**src/rtl/fifo_reader_if.sv**
```systemverilog
// -----------------------------------------------------------------------------
// fifo_reader_if
//   Downstream stream handshake carried out of fifo_reader.
//   m_data  : registered data word
//   m_valid : m_data holds an undelivered entry
//   m_ready : consumer accepts m_data on an edge where m_valid is also high
//   master  : producer side (fifo_reader)
//   slave   : consumer side
// -----------------------------------------------------------------------------
interface fifo_reader_if #(
  parameter int WIDTH = 8
) ();
  logic [WIDTH-1:0] m_data;
  logic             m_valid;
  logic             m_ready;

  modport master (output m_data, output m_valid, input m_ready);
  modport slave  (input m_data, input m_valid, output m_ready);
endinterface

```
**src/rtl/fifo_reader.sv**
```systemverilog
// -----------------------------------------------------------------------------
// fifo_reader
//   Drains a companion synchronous fifo (combinational read data) into a
//   one-entry registered output stage. It tracks the fifo occupancy itself
//   from a copy of the write strobe, so pop is generated without any
//   handshake back from the fifo. A flush request discards everything
//   buffered, including pushes that arrive while flushing.
//
//   clk        : sole clock, rising edge
//   reset      : synchronous, active-high
//   push       : copy of the fifo write strobe
//   fifo_dout  : fifo read data (entry at its read pointer)
//   pop        : fifo read strobe
//   flush      : request to discard all buffered entries
//   stream     : m_data / m_valid / m_ready output handshake
//   count      : entries in the fifo, not counting the one in m_data
//   empty/full : count == 0 / count == DEPTH
//   overflow   : sticky, push seen while full with no pop
//   flush_done : one-cycle pulse after a flush completes
// -----------------------------------------------------------------------------
module fifo_reader #(
  parameter int DEPTH = 256,
  parameter int SIZE  = 8,
  parameter int WIDTH = 8
) (
  input  logic             clk,
  input  logic             reset,
  input  logic             push,
  input  logic [WIDTH-1:0] fifo_dout,
  output logic             pop,
  input  logic             flush,
  fifo_reader_if.master    stream,
  output logic [SIZE:0]    count,
  output logic             empty,
  output logic             full,
  output logic             overflow,
  output logic             flush_done
);

  localparam logic [SIZE:0] DEPTH_CNT = (SIZE+1)'(DEPTH);

  typedef enum logic {RUN, FLUSH} state_t;

  state_t        state;
  state_t        state_next;
  logic          push_eff;
  logic [SIZE:0] count_next;

  assign empty = (count == '0);
  assign full  = (count == DEPTH_CNT);

  // A push into a full fifo only lands if the same edge frees a slot.
  assign push_eff   = push && (!full || pop);
  assign count_next = count + (SIZE+1)'(push_eff) - (SIZE+1)'(pop);

  // NOTE: every signal driven from always_comb gets a default on entry;
  // any path that skips an assignment would otherwise infer a latch.
  always_comb begin
    pop = 1'b0;
    if (!reset) begin
      unique case (state)
        RUN:   pop = !empty && (!stream.m_valid || stream.m_ready);
        FLUSH: pop = !empty;
        default: pop = 1'b0;
      endcase
    end
  end

  always_comb begin
    state_next = state;
    unique case (state)
      RUN:     if (flush) state_next = FLUSH;
      FLUSH:   if (count_next == '0) state_next = RUN;
      default: state_next = RUN;
    endcase
  end

  // NOTE: sequential state uses non-blocking assignments so every register
  // samples pre-edge values regardless of statement order.
  always_ff @(posedge clk) begin
    if (reset) begin
      state          <= RUN;
      count          <= '0;
      stream.m_valid <= 1'b0;
      stream.m_data  <= '0;
      overflow       <= 1'b0;
      flush_done     <= 1'b0;
    end else begin
      state      <= state_next;
      count      <= count_next;
      flush_done <= (state == FLUSH) && (count_next == '0);

      if (push && full && !pop) overflow <= 1'b1;

      if (state == RUN) begin
        if (pop) begin
          stream.m_data  <= fifo_dout;
          stream.m_valid <= 1'b1;
        end else if (stream.m_valid && stream.m_ready) begin
          stream.m_valid <= 1'b0;
        end
        // Entering FLUSH drops whatever sits in the output register.
        if (flush) stream.m_valid <= 1'b0;
      end else begin
        stream.m_valid <= 1'b0;
      end
    end
  end

endmodule

```
**src/flat_wrapper.sv**
```systemverilog
// flat-port wrapper written by rule: the top's interface ports become plain ports
module fifo_reader_flat 
#(
  parameter int DEPTH = 256,
  parameter int SIZE  = 8,
  parameter int WIDTH = 8
)
  (clk, reset, push, fifo_dout, pop, flush, count, empty, full, overflow, flush_done, stream_m_data, stream_m_valid, stream_m_ready);
  fifo_reader_if #(.WIDTH(WIDTH)) stream_i ();
  input  logic clk;
  input  logic reset;
  input  logic push;
  input  logic [WIDTH-1:0] fifo_dout;
  output logic pop;
  input  logic flush;
  output logic [SIZE:0] count;
  output logic empty;
  output logic full;
  output logic overflow;
  output logic flush_done;
  output wire logic [$bits(stream_i.m_data)-1:0] stream_m_data;
  output wire logic [$bits(stream_i.m_valid)-1:0] stream_m_valid;
  input wire logic [$bits(stream_i.m_ready)-1:0] stream_m_ready;
  assign stream_m_data = stream_i.m_data;
  assign stream_m_valid = stream_i.m_valid;
  assign stream_i.m_ready = stream_m_ready;
  fifo_reader #(.DEPTH(DEPTH), .SIZE(SIZE), .WIDTH(WIDTH)) u_core (.clk(clk), .reset(reset), .push(push), .fifo_dout(fifo_dout), .pop(pop), .flush(flush), .stream(stream_i), .count(count), .empty(empty), .full(full), .overflow(overflow), .flush_done(flush_done));
endmodule
```
**config.mk**
```make
export PLATFORM = asap7
export DESIGN_NAME = fifo_reader_flat
export DESIGN_NICKNAME = d
export VERILOG_FILES = /design/src/rtl/fifo_reader_if.sv /design/src/rtl/fifo_reader.sv /design/src/flat_wrapper.sv
export SDC_FILE = /design/constraint.sdc
export NUM_CORES = 1
export LEC_CHECK = 0
export BUFFER_PORTS_ARGS = -buffer_cell BUFx2_ASAP7_75t_R
export CORE_UTILIZATION = 55
export CORNER = BC
export DETAILED_ROUTE_END_ITERATION = 12
export GPL_TIMING_DRIVEN = 0
export PLACE_DENSITY = 0.81
export SLEW_MARGIN = 20
export SYNTH_ARGS = -nofsm -noshare
export SYNTH_HDL_FRONTEND = slang
export SYNTH_SLANG_ARGS = --single-unit
```
**constraint.sdc**
```tcl
# times in ps, capacitances in fF
create_clock -name clk -period 725 [get_ports clk]
set_input_delay 36.25 -clock clk [delete_from_list [all_inputs] [get_ports clk]]
set_output_delay 36.25 -clock clk [all_outputs]
set_load 1 [all_outputs]
```
Yosys cells after proc, flatten, opt, wreduce, memory -nomap -nowiden
Cells that the tools add are included.
{ "word_totals": {"ff_bits": 21, "output_inout_bits": 23, "word_cells": 34} }
{ "classes": {"addsub": 2, "eq_ne": 1, "mux": 7, "bitwise": 1, "n_reduce_logical": 17} }
{ "ops": {"columns": ["op", "count"], "rows": [
  ["$logic_not 9->1", 2],
  ["$add 9x1->9", 1],
  ["$eq 9x9->1 const B", 1],
  ["$sub 9x1->9", 1],
  ["$logic_and 1x1->1", 6],
  ["$mux 1", 5],
  ["$logic_not 1->1", 4],
  ["$pmux 1 s2", 2],
  ["$reduce_or 3->1", 1],
  ["$logic_or 1x1->1", 2],
  ["$reduce_and 2->1", 1],
  ["$reduce_bool 2->1", 1],
  ["$not 1->1", 1]
]} }

Longest topological paths before layout
Gate-level depths: netlist of run 1.
{ "depth": {"depth_word": 12, "mapped_depth": 15} }

Worst setup path after synthesis of run 1
OpenSTA, ideal clock, no wires.
{ "synth_path": {"path_type": "flip-flop to flip-flop", "startpoint": "register u_core.count[5]", "endpoint": "register u_core.flush_done", "setup_ps": 15.0, "arrival_ps": 336.9, "setup_slack_ps": 373.1, "stages_incl_launch_ff": 15, "period_less_slack_ps": 351.9, "cell_sequence": "DFFHQNx1 -> BUFx6f -> AND4x2 -> NAND3x2 -> AND2x2 -> XNOR2x2 -> AND2x2 -> FAx1 -> BUFx2 -> OR4x1 -> OA21x2 -> XNOR2x2 -> AND5x1 -> AND5x1 -> AND2x2"} }
{ "synth_via": {"elab_chain_len": 11, "elab_cells_between_ends": 13, "classes_between": "add/sub: 2; eq/ne: 1; mux: 2; reduce/logical: 8"} }
{ "synth_lines": {"columns": ["item", "line", "rtl"], "rows": [
  ["start, declared", "fifo_reader.sv:33", "output logic [SIZE:0] count,"],
  ["start signal, assigned", "fifo_reader.sv:90", "count <= count_next;"],
  ["$logic_not 9->1 (*)", "fifo_reader.sv:49", "assign empty = (count == '0);"],
  ["$logic_not 1->1 (*)", "fifo_reader.sv:62, fifo_reader.sv:63", null],
  ["$logic_and 1x1->1", "fifo_reader.sv:62", "RUN: pop = !empty && (!stream.m_valid || stream.m_ready);"],
  ["$pmux 1 s2 (*)", "fifo_reader.sv:61", "unique case (state)"],
  ["$mux 1 (*)", "fifo_reader.sv:60", "if (!reset) begin"],
  ["named net pop", "flat_wrapper.sv:14", "output logic pop;"],
  ["$logic_or 1x1->1", "fifo_reader.sv:53", "assign push_eff = push && (!full || pop);"],
  ["$logic_and 1x1->1", "fifo_reader.sv:53", null],
  ["$add 9x1->9", "fifo_reader.sv:54", "assign count_next = count + (SIZE+1)'(push_eff) - (SIZE+1)'(pop);"],
  ["$sub 9x1->9 (*)", "fifo_reader.sv:54", null],
  ["$logic_not 9->1 (*)", "fifo_reader.sv:91", "flush_done <= (state == FLUSH) && (count_next == '0);"],
  ["$logic_and 1x1->1 (*)", "fifo_reader.sv:91", null],
  ["end signal, assigned", "fifo_reader.sv:91", null],
  ["end, declared", "fifo_reader.sv:37", "output logic flush_done"]
]} }
The timed path passes the listed nets; every way through them passes the cells marked *.
A chain may end at the register's enable or synchronous reset.

Worst setup path after layout of run 1
{ "layout_path": {"startpoint": "register u_core.count[5]", "endpoint": "register u_core.flush_done"} }
{ "layout_via": {"elab_chain_len": 11, "elab_cells_between_ends": 13, "classes_between": "add/sub: 2; eq/ne: 1; mux: 2; reduce/logical: 8"} }
{ "layout_lines": {"columns": ["item", "line"], "rows": [
  ["$logic_not 9->1", "fifo_reader.sv:49"],
  ["$logic_not 1->1", "fifo_reader.sv:62, fifo_reader.sv:63"],
  ["$logic_and 1x1->1", "fifo_reader.sv:62"],
  ["$pmux 1 s2", "fifo_reader.sv:61"],
  ["$mux 1", "fifo_reader.sv:60"],
  ["$logic_or 1x1->1", "fifo_reader.sv:53"],
  ["$logic_and 1x1->1", "fifo_reader.sv:53"],
  ["$add 9x1->9", "fifo_reader.sv:54"],
  ["$sub 9x1->9 (*)", "fifo_reader.sv:54"],
  ["$logic_not 9->1 (*)", "fifo_reader.sv:91"],
  ["$logic_and 1x1->1 (*)", "fifo_reader.sv:91"]
]} }
Mark *: on every way between the ends. The rest lies on a longest branch, timed or not.

==> results of run 1 <==
[worst paths after layout]
path / from / endpoint / slack (ps) / depth (start not counted)
hold / removal: fifo_dout[4] / u_core.stream.m_data[4]$_SDFFE_PP0P_ / 18 / 2
hold reg to reg: u_core.overflow$_SDFFE_PP0P_ / u_core.overflow$_SDFFE_PP0P_ / 48 / 2
setup reg to reg: u_core.count[5]$_SDFF_PP0_ / u_core.flush_done$_SDFF_PP0_ / 358 / 14
setup / recovery: u_core.count[5]$_SDFF_PP0_ / u_core.flush_done$_SDFF_PP0_ / 358 / 14
[layer usage]
| metal | vias up | global-route usage (%) | part of all wire [%] |
|---|---|---|---|
| M7 | - | 0 | 0 |
| M6 | 0 | 0 | 0 |
| M5 | 0 | 3.03 | 5.6 |
| M4 | 24 | 2.40 | 9.7 |
| M3 | 89 | 14.9 | 48 |
| M2 | 817 | 16.7 | 37 |
| M1 | 638 | - | - |
[cells in the final DEF, fill, tap and decap left out, drive strengths merged]
master,synthesis,layout
AO32,2,2
AND3,3,3
NOR3,2,2
AO211,2,2
INV,28,28
AOI21,3,3
NAND2,15,15
OA21,6,6
AOI22,1,1
DFFHQN,21,21
AO31,2,2
FA,1,1
AO33,1,1
OAI21,1,1
NAND3,2,2
OA211,9,9
XNOR2,8,8
AND2,6,6
BUF,16,54
OR3,6,6
OR5,1,1
AOI211,3,3
AND5,5,5
NOR2,10,10
XOR2,2,2
AND4,3,3
AO22,1,1
OR4,5,5
AO21,4,4
[cell usage after synthesis (4+ instances only)]
cell	count
OA211x2	9
DFFHQNx1	21
OA21x2	6
AO21x1	4
NOR2x1	10
OR4x1	5
NAND2x1	15
XNOR2x2	6
AND5x1	5
INVx1	27
BUFx2	11
AND2x2	6
OR3x1	6
[flip-flops by register name, summed over array words and instances (netlist names)]
| register | count |
|---|---|
| u_core.state | 1 |
| u_core.count | 9 |
| u_core.flush_done | 1 |
| u_core.stream.m_valid | 1 |
| u_core.stream.m_data | 8 |
| u_core.overflow | 1 |
[logic make-up after synthesis]
| kind of cell | Yosys count | synth area share, % |
|---|---|---|
| simple gates | 58 | 27.6 |
| buf+inv | 44 | 12.8 |
| compound gates | 35 | 21.8 |
| flops | 21 | 29.1 |
| xor+xnor | 10 | 7.75 |
| fa+ha+maj | 1 | 0.969 |
[metrics by stage]
stage	instances	area (sq um)	setup WS (ps)
finish	251	25.5	358
global route	251	25.5	350
CTS	251	25.5	359
detailed placement	247	24.8	359
global placement	247	24.8	361
floorplan	169	21.1	373
[layout make-up]
| cell class | instances | area [sq um] | area share (%) |
|---|---|---|---|
| Buffer | 16 | 1.41 | 5.55 |
| Clock buffer | 4 | 0.656 | 2.57 |
| Inverter | 28 | 1.28 | 5.03 |
| Multi-Input combinational cell | 104 | 12.2 | 48.1 |
| Sequential cell | 21 | 6.12 | 24.0 |
| Tap cell | 44 | 1.28 | 5.03 |
| Timing Repair Buffer | 34 | 2.48 | 9.73 |
[power by group through the flow]
stage / Clock [mW] / Combinational [mW] / Sequential, mW
4_1_cts: 0.0393 / 0.181 / 0.0735
6_report: 0.0393 / 0.181 / 0.0734
5_1_grt: 0.0405 / 0.189 / 0.0742
3_3_place_gp: 0 / 0.179 / 0.0751
3_5_place_dp: 0 / 0.181 / 0.0754
2_1_floorplan: 0 / 0.152 / 0.0743
==> out/qor.yml, run 1 <==
detailed_routing:
  routed_via_density: 6.25
  route.m3.wl_microns: 187
  drtAntennaViolNets: 0
  routedWlPerCell_microns: 1.56
  wl_m2_microns: 144
  wl_m4_microns: 38
  wirelength_microns: 392
  vias: 1568
  drtPass1Iterations: 2
  route.detailed.drc: 0
  drtIter0Drc: 51
worst_setup_path:
  critPathMaxFanout: 8
  worstSetupStartpointType: "flop"
  crit_path_end_kind: "flop"
  cp.required_ps: 754
  crit_top_cell: "AND2x2"
  crit_path_max_incr_delay_ps: 43
  arrival_ps: 396
  worst-path-buf-inv: 2
  crit_family: "simple AND/OR/NAND/NOR gates"
  crit_slowest_cell: "DFFHQNx1"
  path_cells: "BUFx6f > AND4x2 > NAND3x2 > AND2x2 > XNOR2x2 > AND2x2 > FAx1 > BUFx2 > OR4x1 > OA21x2 > XNOR2x2 > AND5x1 > AND5x1 > AND2x2"
  critical_path_class: "reg2reg"
final_layout:
  syn_to_final_growth_pct: 21.0
  fillers: 199
  num_antenna_cells: 0
  finalNetCount: 222
  fin_util_pct: 69.7
  drive_gt1_share_pct: 44.4
global_route:
  grt_pass1_wl_microns: 660
  grt_max_degree: 14
  grt_overflow_total: 0
  grt.total_usage_pct: 7.56
  grt_pass1_vias: 1468
cts:
  cts_hold_buf: 0
  clkSlewWorstSetupHoldPaths_ps: 30
  cts_resized: 0
  cts_max_path_buffers: 2
  numCtsBuffers: 3
  cts_num_sinks: 21
  postCtsSetupRepairBufs: 0
  cts_tree: "built"
  htree_levels: 1
  clock_latency_ps: 36
  cts-root-buf: "BUFx2"
sta:
  setup_tns_ps: 0
  finalHoldViolCount: 0
  fin_skew_ps: 3.35
  fin_hold_ws_ps: 17.6
  period_share_pct: 50.7
  setup_viol: 0
  min_period_ps: 367
  drv_slew: 0
  worst_slew_pin_slew_ps: 50.8
  grt_setup_unrepaired: "no"
  max_freq_mhz: 2720
  max_slew_margin_pct: 84.1
floorplanning:
  ios: 36
  dieWidth_microns: 8.19
  start_util_pct: 57.6
  dieArea_sq_um: 67.1
  dieHeight_microns: 8.19
  core_sq_um: 36.6
  rows: 22
logic_synthesis:
  ys_ff_latch: 21
  ys.flop_type: "DFFHQNx1"
  syn_inst: 169
  synth_area_leader_cell: "DFFHQNx1"
  ys_warn_count: 1
  netlist_top_cells_area: "DFFHQNx1, NAND2x1, INVx1"
  synthArstFlopShare_pct: 0
  syn_nets: 183
  synth_cell_type_count: 35
  synth_top_cell_area_share_pct: 29.1
  netlist_area_sq_um: 21.1
  yosysSeqAreaShare_pct: 29.1
  synth_area_per_cell_sq_um: 0.125
power:
  power_frac_comb_pct: 61.6
  p_clk_share_pct: 13.4
  p_leak_nw: 15.8
  pwr-share-seq_pct: 25.0
  vdd_drop_max_uv: 3200
  finalPower_mw: 0.294
  switching_share_pct: 39.7
  p_switching_mw: 0.116
  power_density_nw_per_um2: 11500
  internal_power_mw: 0.177
job:
  cap_violations: 0
place:
  io_buffer_count: 34
  gp_congestion: 0.497
  hpwl_microns: 316
hold_path:
  min-delay-path-class: "in2reg"
status:
  run_status: "complete, no violations"
Note: power is estimated with default switching activity, not from simulation.
==> inputs of run 2 (changes only) <==
--- a/config.mk
+++ b/config.mk
@@ -6,11 +6,11 @@
 export NUM_CORES = 1
 export LEC_CHECK = 0
 export BUFFER_PORTS_ARGS = -buffer_cell BUFx2_ASAP7_75t_R
-export CORE_UTILIZATION = 55
+export CORE_UTILIZATION = 49
 export CORNER = BC
 export DETAILED_ROUTE_END_ITERATION = 12
 export GPL_TIMING_DRIVEN = 0
-export PLACE_DENSITY = 0.81
+export PLACE_DENSITY = 0.77
 export SLEW_MARGIN = 20
 export SYNTH_ARGS = -nofsm -noshare
 export SYNTH_HDL_FRONTEND = slang
==> constraint.sdc (replaced) <==
# times in ps, capacitances in fF
create_clock -name clk -period 320 [get_ports clk]
set_input_delay 16 -clock clk [delete_from_list [all_inputs] [get_ports clk]]
set_output_delay 16 -clock clk [all_outputs]
set_load 1 [all_outputs]
==> out/qor.yml, run 2 (synthesized netlist as in run 1, its figures left out) <==
power:
  power_density_nw_per_um2: 26200  # was 11500 nW/um^2
  p_leak_nw: 17.5  # was 15.8 nW
  vdd_drop_max_uv: 7030  # was 3200 uV
  finalPower_mw: 0.731  # was 0.294 mW
sta:
  setup_viol: 2  # was 0
  period_share_pct: 102  # was 50.7%
  grt_setup_unrepaired: "yes"  # was no
  worst_slew_pin_slew_ps: 55.5  # was 50.8 ps
  finalHoldViolCount: 0  # unchanged
  drv_slew: 0  # unchanged
  min_period_ps: 327  # was 367 ps
  max_freq_mhz: 3060  # was 2720 MHz
  max_slew_margin_pct: 82.7  # was 84.1%
  setup_ws_ps: -6.84  # was 358 ps
  fin_skew_ps: 2.87  # was 3.35 ps
global_route:
  grt_pass1_vias: 1637  # was 1468
  grt.total_usage_pct: 7.78  # was 7.56%
  grt_overflow_total: 0  # unchanged
  grt_pass1_wl_microns: 749  # was 660 microns
  grt_max_degree: 13  # was 14
worst_setup_path:
  crit_path_end_kind: "flop"  # unchanged
  critical_path_class: "reg2reg"  # unchanged
  r2r_cells: 13  # was 14
  cp.required_ps: 348  # was 754 ps
  worstSetupStartpointType: "flop"  # unchanged
  arrival_ps: 355  # was 396 ps
  critPathMaxFanout: 7  # was 8
place:
  hpwl_microns: 343  # was 316 microns
  io_buffer_count: 34  # unchanged
  dp_cells: 249  # was 247
  placed_area_sq_um: 25.4  # was 24.8 sq um
  gp_congestion: 0.517  # was 0.497
hold_path:
  min_path_cells: 3  # was 2
  min-delay-path-class: "in2reg"  # unchanged
detailed_routing:
  drtPass1Iterations: 3  # was 2
  routedWlPerCell_microns: 1.71  # was 1.56 microns
  drtIter0Drc: 34  # was 51
  routed_via_density: 6.30  # was 6.25
  route.detailed.drc: 0  # unchanged
  wirelength_microns: 471  # was 392 microns
  drtAntennaViolNets: 0  # unchanged
  vias: 1739  # was 1568
job:
  cap_violations: 0  # unchanged
cts:
  cts_num_sinks: 21  # unchanged
  cts-root-buf: "BUFx2"  # unchanged
  clkSlewWorstSetupHoldPaths_ps: 27  # was 30 ps
  clock_latency_ps: 35  # was 36 ps
  cts_max_path_buffers: 2  # unchanged
  numCtsBuffers: 3  # unchanged
  cts_tree: "built"  # unchanged
  htree_levels: 1  # unchanged
final_layout:
  syn_to_final_growth_pct: 32.4  # was 21.0%
  top_regs: "u_core.count (9), u_core.stream.m_data (8)"  # unchanged
  drive_gt1_share_pct: 51.7  # was 44.4%
  finalNetCount: 245  # was 222
  final_cell_mix: "BUFx2, INVx1, DFFHQNx1"  # unchanged
  largest-register: "u_core.count"  # unchanged
  final_area_sq_um: 27.9  # was 25.5 sq um
  num_antenna_cells: 0  # unchanged
  layout_commonest_cell: "BUFx2"  # unchanged
  largest_reg_flops: 9  # unchanged
  finalNonFillerCells: 276  # was 251
floorplanning:
  start_util_pct: 52.4  # was 57.6%
  dieArea_sq_um: 73.2  # was 67.1 sq um
  dieHeight_microns: 8.56  # was 8.19 microns
  ios: 36  # unchanged
  rows: 23  # was 22
  core_sq_um: 40.2  # was 36.6 sq um
  dieWidth_microns: 8.56  # was 8.19 microns
status:
  run_status: "finished, violations left"  # was complete, no violations
  violations: "negative setup slack"
## run 2: changes by cell type in the layout (fill, tap and decap cells not counted)
cell	change
BUFx2	+8
BUFx3	+15
AND2x2	-2
BUFx24	-1
AND5x1	-3
AND2x4	+2
BUFx12	+1
AND5x2	+3
AND3x1	-1
AND3x2	+1
## run 2: layout make-up
cell class	instances	area [sq um]
plain buffers	14	1.20
clock buffers	4	0.452
fillers	204	12.3
inverters	28	1.28
multi-input cells	104	12.9
flip-flops and latches	21	6.12
well taps	46	1.34
repair buffers	59	4.59
## run 2: final timing paths
kind                                     start                              endpoint  slack (ps)
setup / recovery    u_core.count[1]$_SDFF_PP0_          u_core.flush_done$_SDFF_PP0_          -7
hold / removal                    fifo_dout[5]  u_core.stream.m_data[5]$_SDFFE_PP0P_          10
setup reg to reg    u_core.count[1]$_SDFF_PP0_          u_core.flush_done$_SDFF_PP0_          -7
hold reg to reg   u_core.overflow$_SDFFE_PP0P_          u_core.overflow$_SDFFE_PP0P_          47
## run 2: routing by layer
| layer | track usage [%] | vias up | wire [microns] |
|---|---|---|---|
| M1 | - | 684 | - |
| M2 | 16.5 | 935 | 172 |
| M3 | 16.2 | 105 | 237 |
| M4 | 1.92 | 15 | 42 |
| M5 | 2.98 | 0 | 19 |
| M6 | 0 | 0 | 0 |
| M7 | 0 | - | 0 |
## run 2: stage by stage
stage | setup TNS [ps] | setup slack (ps) | hold WS [ps] | utilization, %
2_1_floorplan | -29.9 | -19.4 | 24.3 | -
3_3_place_gp | -56.9 | -32.7 | 37.4 | 63.0
3_5_place_dp | -62.1 | -35.1 | 37.9 | 63.0
4_1_cts | -11.2 | -9.63 | 9.56 | 67.6
5_1_grt | -22.5 | -14.7 | 8.12 | 69.3
6_report | -6.93 | -6.84 | 10.3 | 69.3
## run 2: critical path, stage by stage (launching register included)
cell      delay (ps)
DFFHQNx1          51
AND4x2            37
NAND3x2           11
AND2x4            18
XNOR2x2           19
AND2x4            14
FAx1              15
BUFx3             22
AND5x2            25
AO31x2            20
XNOR2x2           23
OA21x2            17
AND5x2            29
AND2x2            15
## run 2: timing repair
item,in CTS,in global routing
pin swaps,10,4
hold endpoints to repair,9,0
gates resized for setup,2,3
hold buffers,9,0
endpoints found under the setup margin,2,2
setup buffers,9,7
## run 2: power breakdown
part | internal, mW | total [mW] | switching (mW) | leakage [nW]
sequential | 0.146 | 0.165 | 0.0185 | 3.40
combinational | 0.259 | 0.501 | 0.242 | 13.7
clock | 0.0339 | 0.0653 | 0.0314 | 0.359
total | 0.439 | 0.731 | 0.292 | 17.5
==> inputs of run 3 (changes only) <==
--- a/config.mk
+++ b/config.mk
@@ -11,6 +11,7 @@
 export DETAILED_ROUTE_END_ITERATION = 12
 export GPL_TIMING_DRIVEN = 0
 export PLACE_DENSITY = 0.77
+export SKIP_CTS_REPAIR_TIMING = 1
 export SLEW_MARGIN = 20
 export SYNTH_ARGS = -nofsm -noshare
 export SYNTH_HDL_FRONTEND = slang
==> out/qor.yml, run 3 (synthesized netlist as in run 1, its figures left out) <==
sta:
  setup_viol: 2  # unchanged
  max_slew_margin_pct: 82.1  # was 82.7%
  min_period_ps: 334  # was 327 ps
  drv_slew: 0  # unchanged
  fin_skew_ps: 2.65  # was 2.87 ps
  worst_slew_pin_slew_ps: 57.4  # was 55.5 ps
  max_freq_mhz: 3000  # was 3060 MHz
  setup_tns_ps: -19.9  # was -6.93 ps
  grt_setup_unrepaired: "yes"  # unchanged
  period_share_pct: 104  # was 102%
  setup_ws_ps: -13.8  # was -6.84 ps
  finalHoldViolCount: 0  # unchanged
place:
  gp_congestion: 0.517  # unchanged
  io_buffer_count: 34  # unchanged
  hpwl_microns: 343  # unchanged
worst_setup_path:
  critPathMaxFanout: 7  # unchanged
  critical_path_class: "reg2reg"  # unchanged
  arrival_ps: 362  # was 355 ps
  worstSetupStartpointType: "flop"  # unchanged
  crit_path_end_kind: "flop"  # unchanged
  cp.required_ps: 348  # about the same
final_layout:
  num_antenna_cells: 0  # unchanged
  finalNetCount: 244  # was 245
  largest_reg_flops: 9  # unchanged
  top_regs: "u_core.count (9), u_core.stream.m_data (8)"  # unchanged
  layout_commonest_cell: "BUFx2"  # unchanged
  drive_gt1_share_pct: 51.5  # was 51.7%
  fin_util_pct: 69.4  # was 69.3%
  syn_to_final_growth_pct: 32.6  # was 32.4%
  largest-register: "u_core.count"  # unchanged
  final_cell_mix: "BUFx2, INVx1, DFFHQNx1"  # unchanged
detailed_routing:
  drtAntennaViolNets: 0  # unchanged
  wirelength_microns: 458  # was 471 microns
  drtPass1Iterations: 3  # unchanged
  routedWlPerCell_microns: 1.67  # was 1.71 microns
  drtIter0Drc: 30  # was 34
  vias: 1706  # was 1739
  routed_via_density: 6.20  # was 6.30
  route.detailed.drc: 0  # unchanged
floorplanning:
  start_util_pct: 52.4  # unchanged
  core_sq_um: 40.2  # unchanged
  dieWidth_microns: 8.56  # unchanged
  dieArea_sq_um: 73.2  # unchanged
  dieHeight_microns: 8.56  # unchanged
  ios: 36  # unchanged
  rows: 23  # unchanged
global_route:
  grt_pass1_wl_microns: 699  # was 749 microns
  grt_pass1_vias: 1529  # was 1637
  grt.total_usage_pct: 7.19  # was 7.78%
  grt_overflow_total: 0  # unchanged
  grt_max_degree: 13  # unchanged
job:
  cap_violations: 0  # unchanged
cts:
  cts_max_path_buffers: 2  # unchanged
  clkSlewWorstSetupHoldPaths_ps: 27  # about the same
  numCtsBuffers: 3  # unchanged
  cts_num_sinks: 21  # unchanged
  cts-root-buf: "BUFx2"  # unchanged
  cts_tree: "built"  # unchanged
  clock_latency_ps: 35  # about the same
  htree_levels: 1  # unchanged
status:
  run_status: "finished, violations left"  # unchanged
  violations: "negative setup slack"  # unchanged
power:
  switching_share_pct: 39.9  # about the same
  internal_power_mw: 0.441  # was 0.439 mW
  pwr-share-seq_pct: 22.7  # was 22.6%
  power_frac_comb_pct: 68.4  # was 68.5%
  p_leak_nw: 17.5  # about the same
  p_clk_share_pct: 8.9  # about the same
  vdd_drop_max_uv: 6580  # was 7030 uV
  p_switching_mw: 0.293  # was 0.292 mW
  power_density_nw_per_um2: 26300  # was 26200 nW/um^2
hold_path:
  min-delay-path-class: "in2reg"  # unchanged
## run 3: area by class of cell
class | instances | area (sq um)
Buffer | 15 | 1.34
Clock buffer | 4 | 0.452
Fill cell | 209 | 12.3
Inverter | 28 | 1.28
Multi-Input combinational cell | 104 | 13.0
Sequential cell | 21 | 6.12
Tap cell | 46 | 1.34
Timing Repair Buffer | 57 | 4.39
## run 3: power groups by stage
stage               clock [mW]  sequential (mW)  combinational, mW
floorplan                    0            0.168              0.359
global placement             0            0.170              0.420
detailed placement           0            0.171              0.427
CTS                     0.0662            0.167              0.428
global route            0.0695            0.168              0.519
finish                  0.0654            0.167              0.502
## run 3: per-layer routing
metal | vias to the layer above | GRT usage [%] | wire length (microns)
M7 | - | 0 | 0
M2 | 917 | 15.5 | 170
M4 | 15 | 2.30 | 37
M6 | 0 | 0 | 0
M3 | 92 | 14.3 | 235
M1 | 682 | - | -
M5 | 0 | 2.81 | 15
## run 3: path summary, 6_finish.rpt
check / to / depth (start not counted) / start / slack (ps)
worst min register to register: u_core.overflow$_SDFFE_PP0P_ / 2 / u_core.overflow$_SDFFE_PP0P_ / 47
worst min-delay path: u_core.state$_SDFF_PP0_ / 4 / flush / 10
worst max-delay path: u_core.flush_done$_SDFF_PP0_ / 14 / u_core.count[5]$_SDFF_PP0_ / -14
worst max register to register: u_core.flush_done$_SDFF_PP0_ / 14 / u_core.count[5]$_SDFF_PP0_ / -14
## run 3: stage by stage
step / power, mW / cells / hold WS [ps] / area [sq um] / setup slack, ps
after floorplan: 0.528 / 169 / 24.3 / 21.5 / -19.4
after global placement: 0.591 / 249 / 37.4 / 25.4 / -32.7
after detailed placement: 0.597 / 249 / 37.9 / 25.4 / -35.1
after CTS: 0.661 / 253 / -2.40 / 25.8 / -35.0
after global routing: 0.757 / 275 / 8.44 / 27.9 / -22.7
final: 0.735 / 275 / 10.0 / 27.9 / -13.8
## run 3: critical path, stage by stage, from the launching register on
cell	delay, ps
DFFHQNx1	42
BUFx6f	14
AND4x2	37
NAND3x2	13
AND2x4	17
XNOR2x2	21
AND2x4	14
FAx1	12
BUFx3	22
OR4x1	26
OA21x2	14
XNOR2x2	22
AND5x2	30
AND5x2	25
AND2x2	15
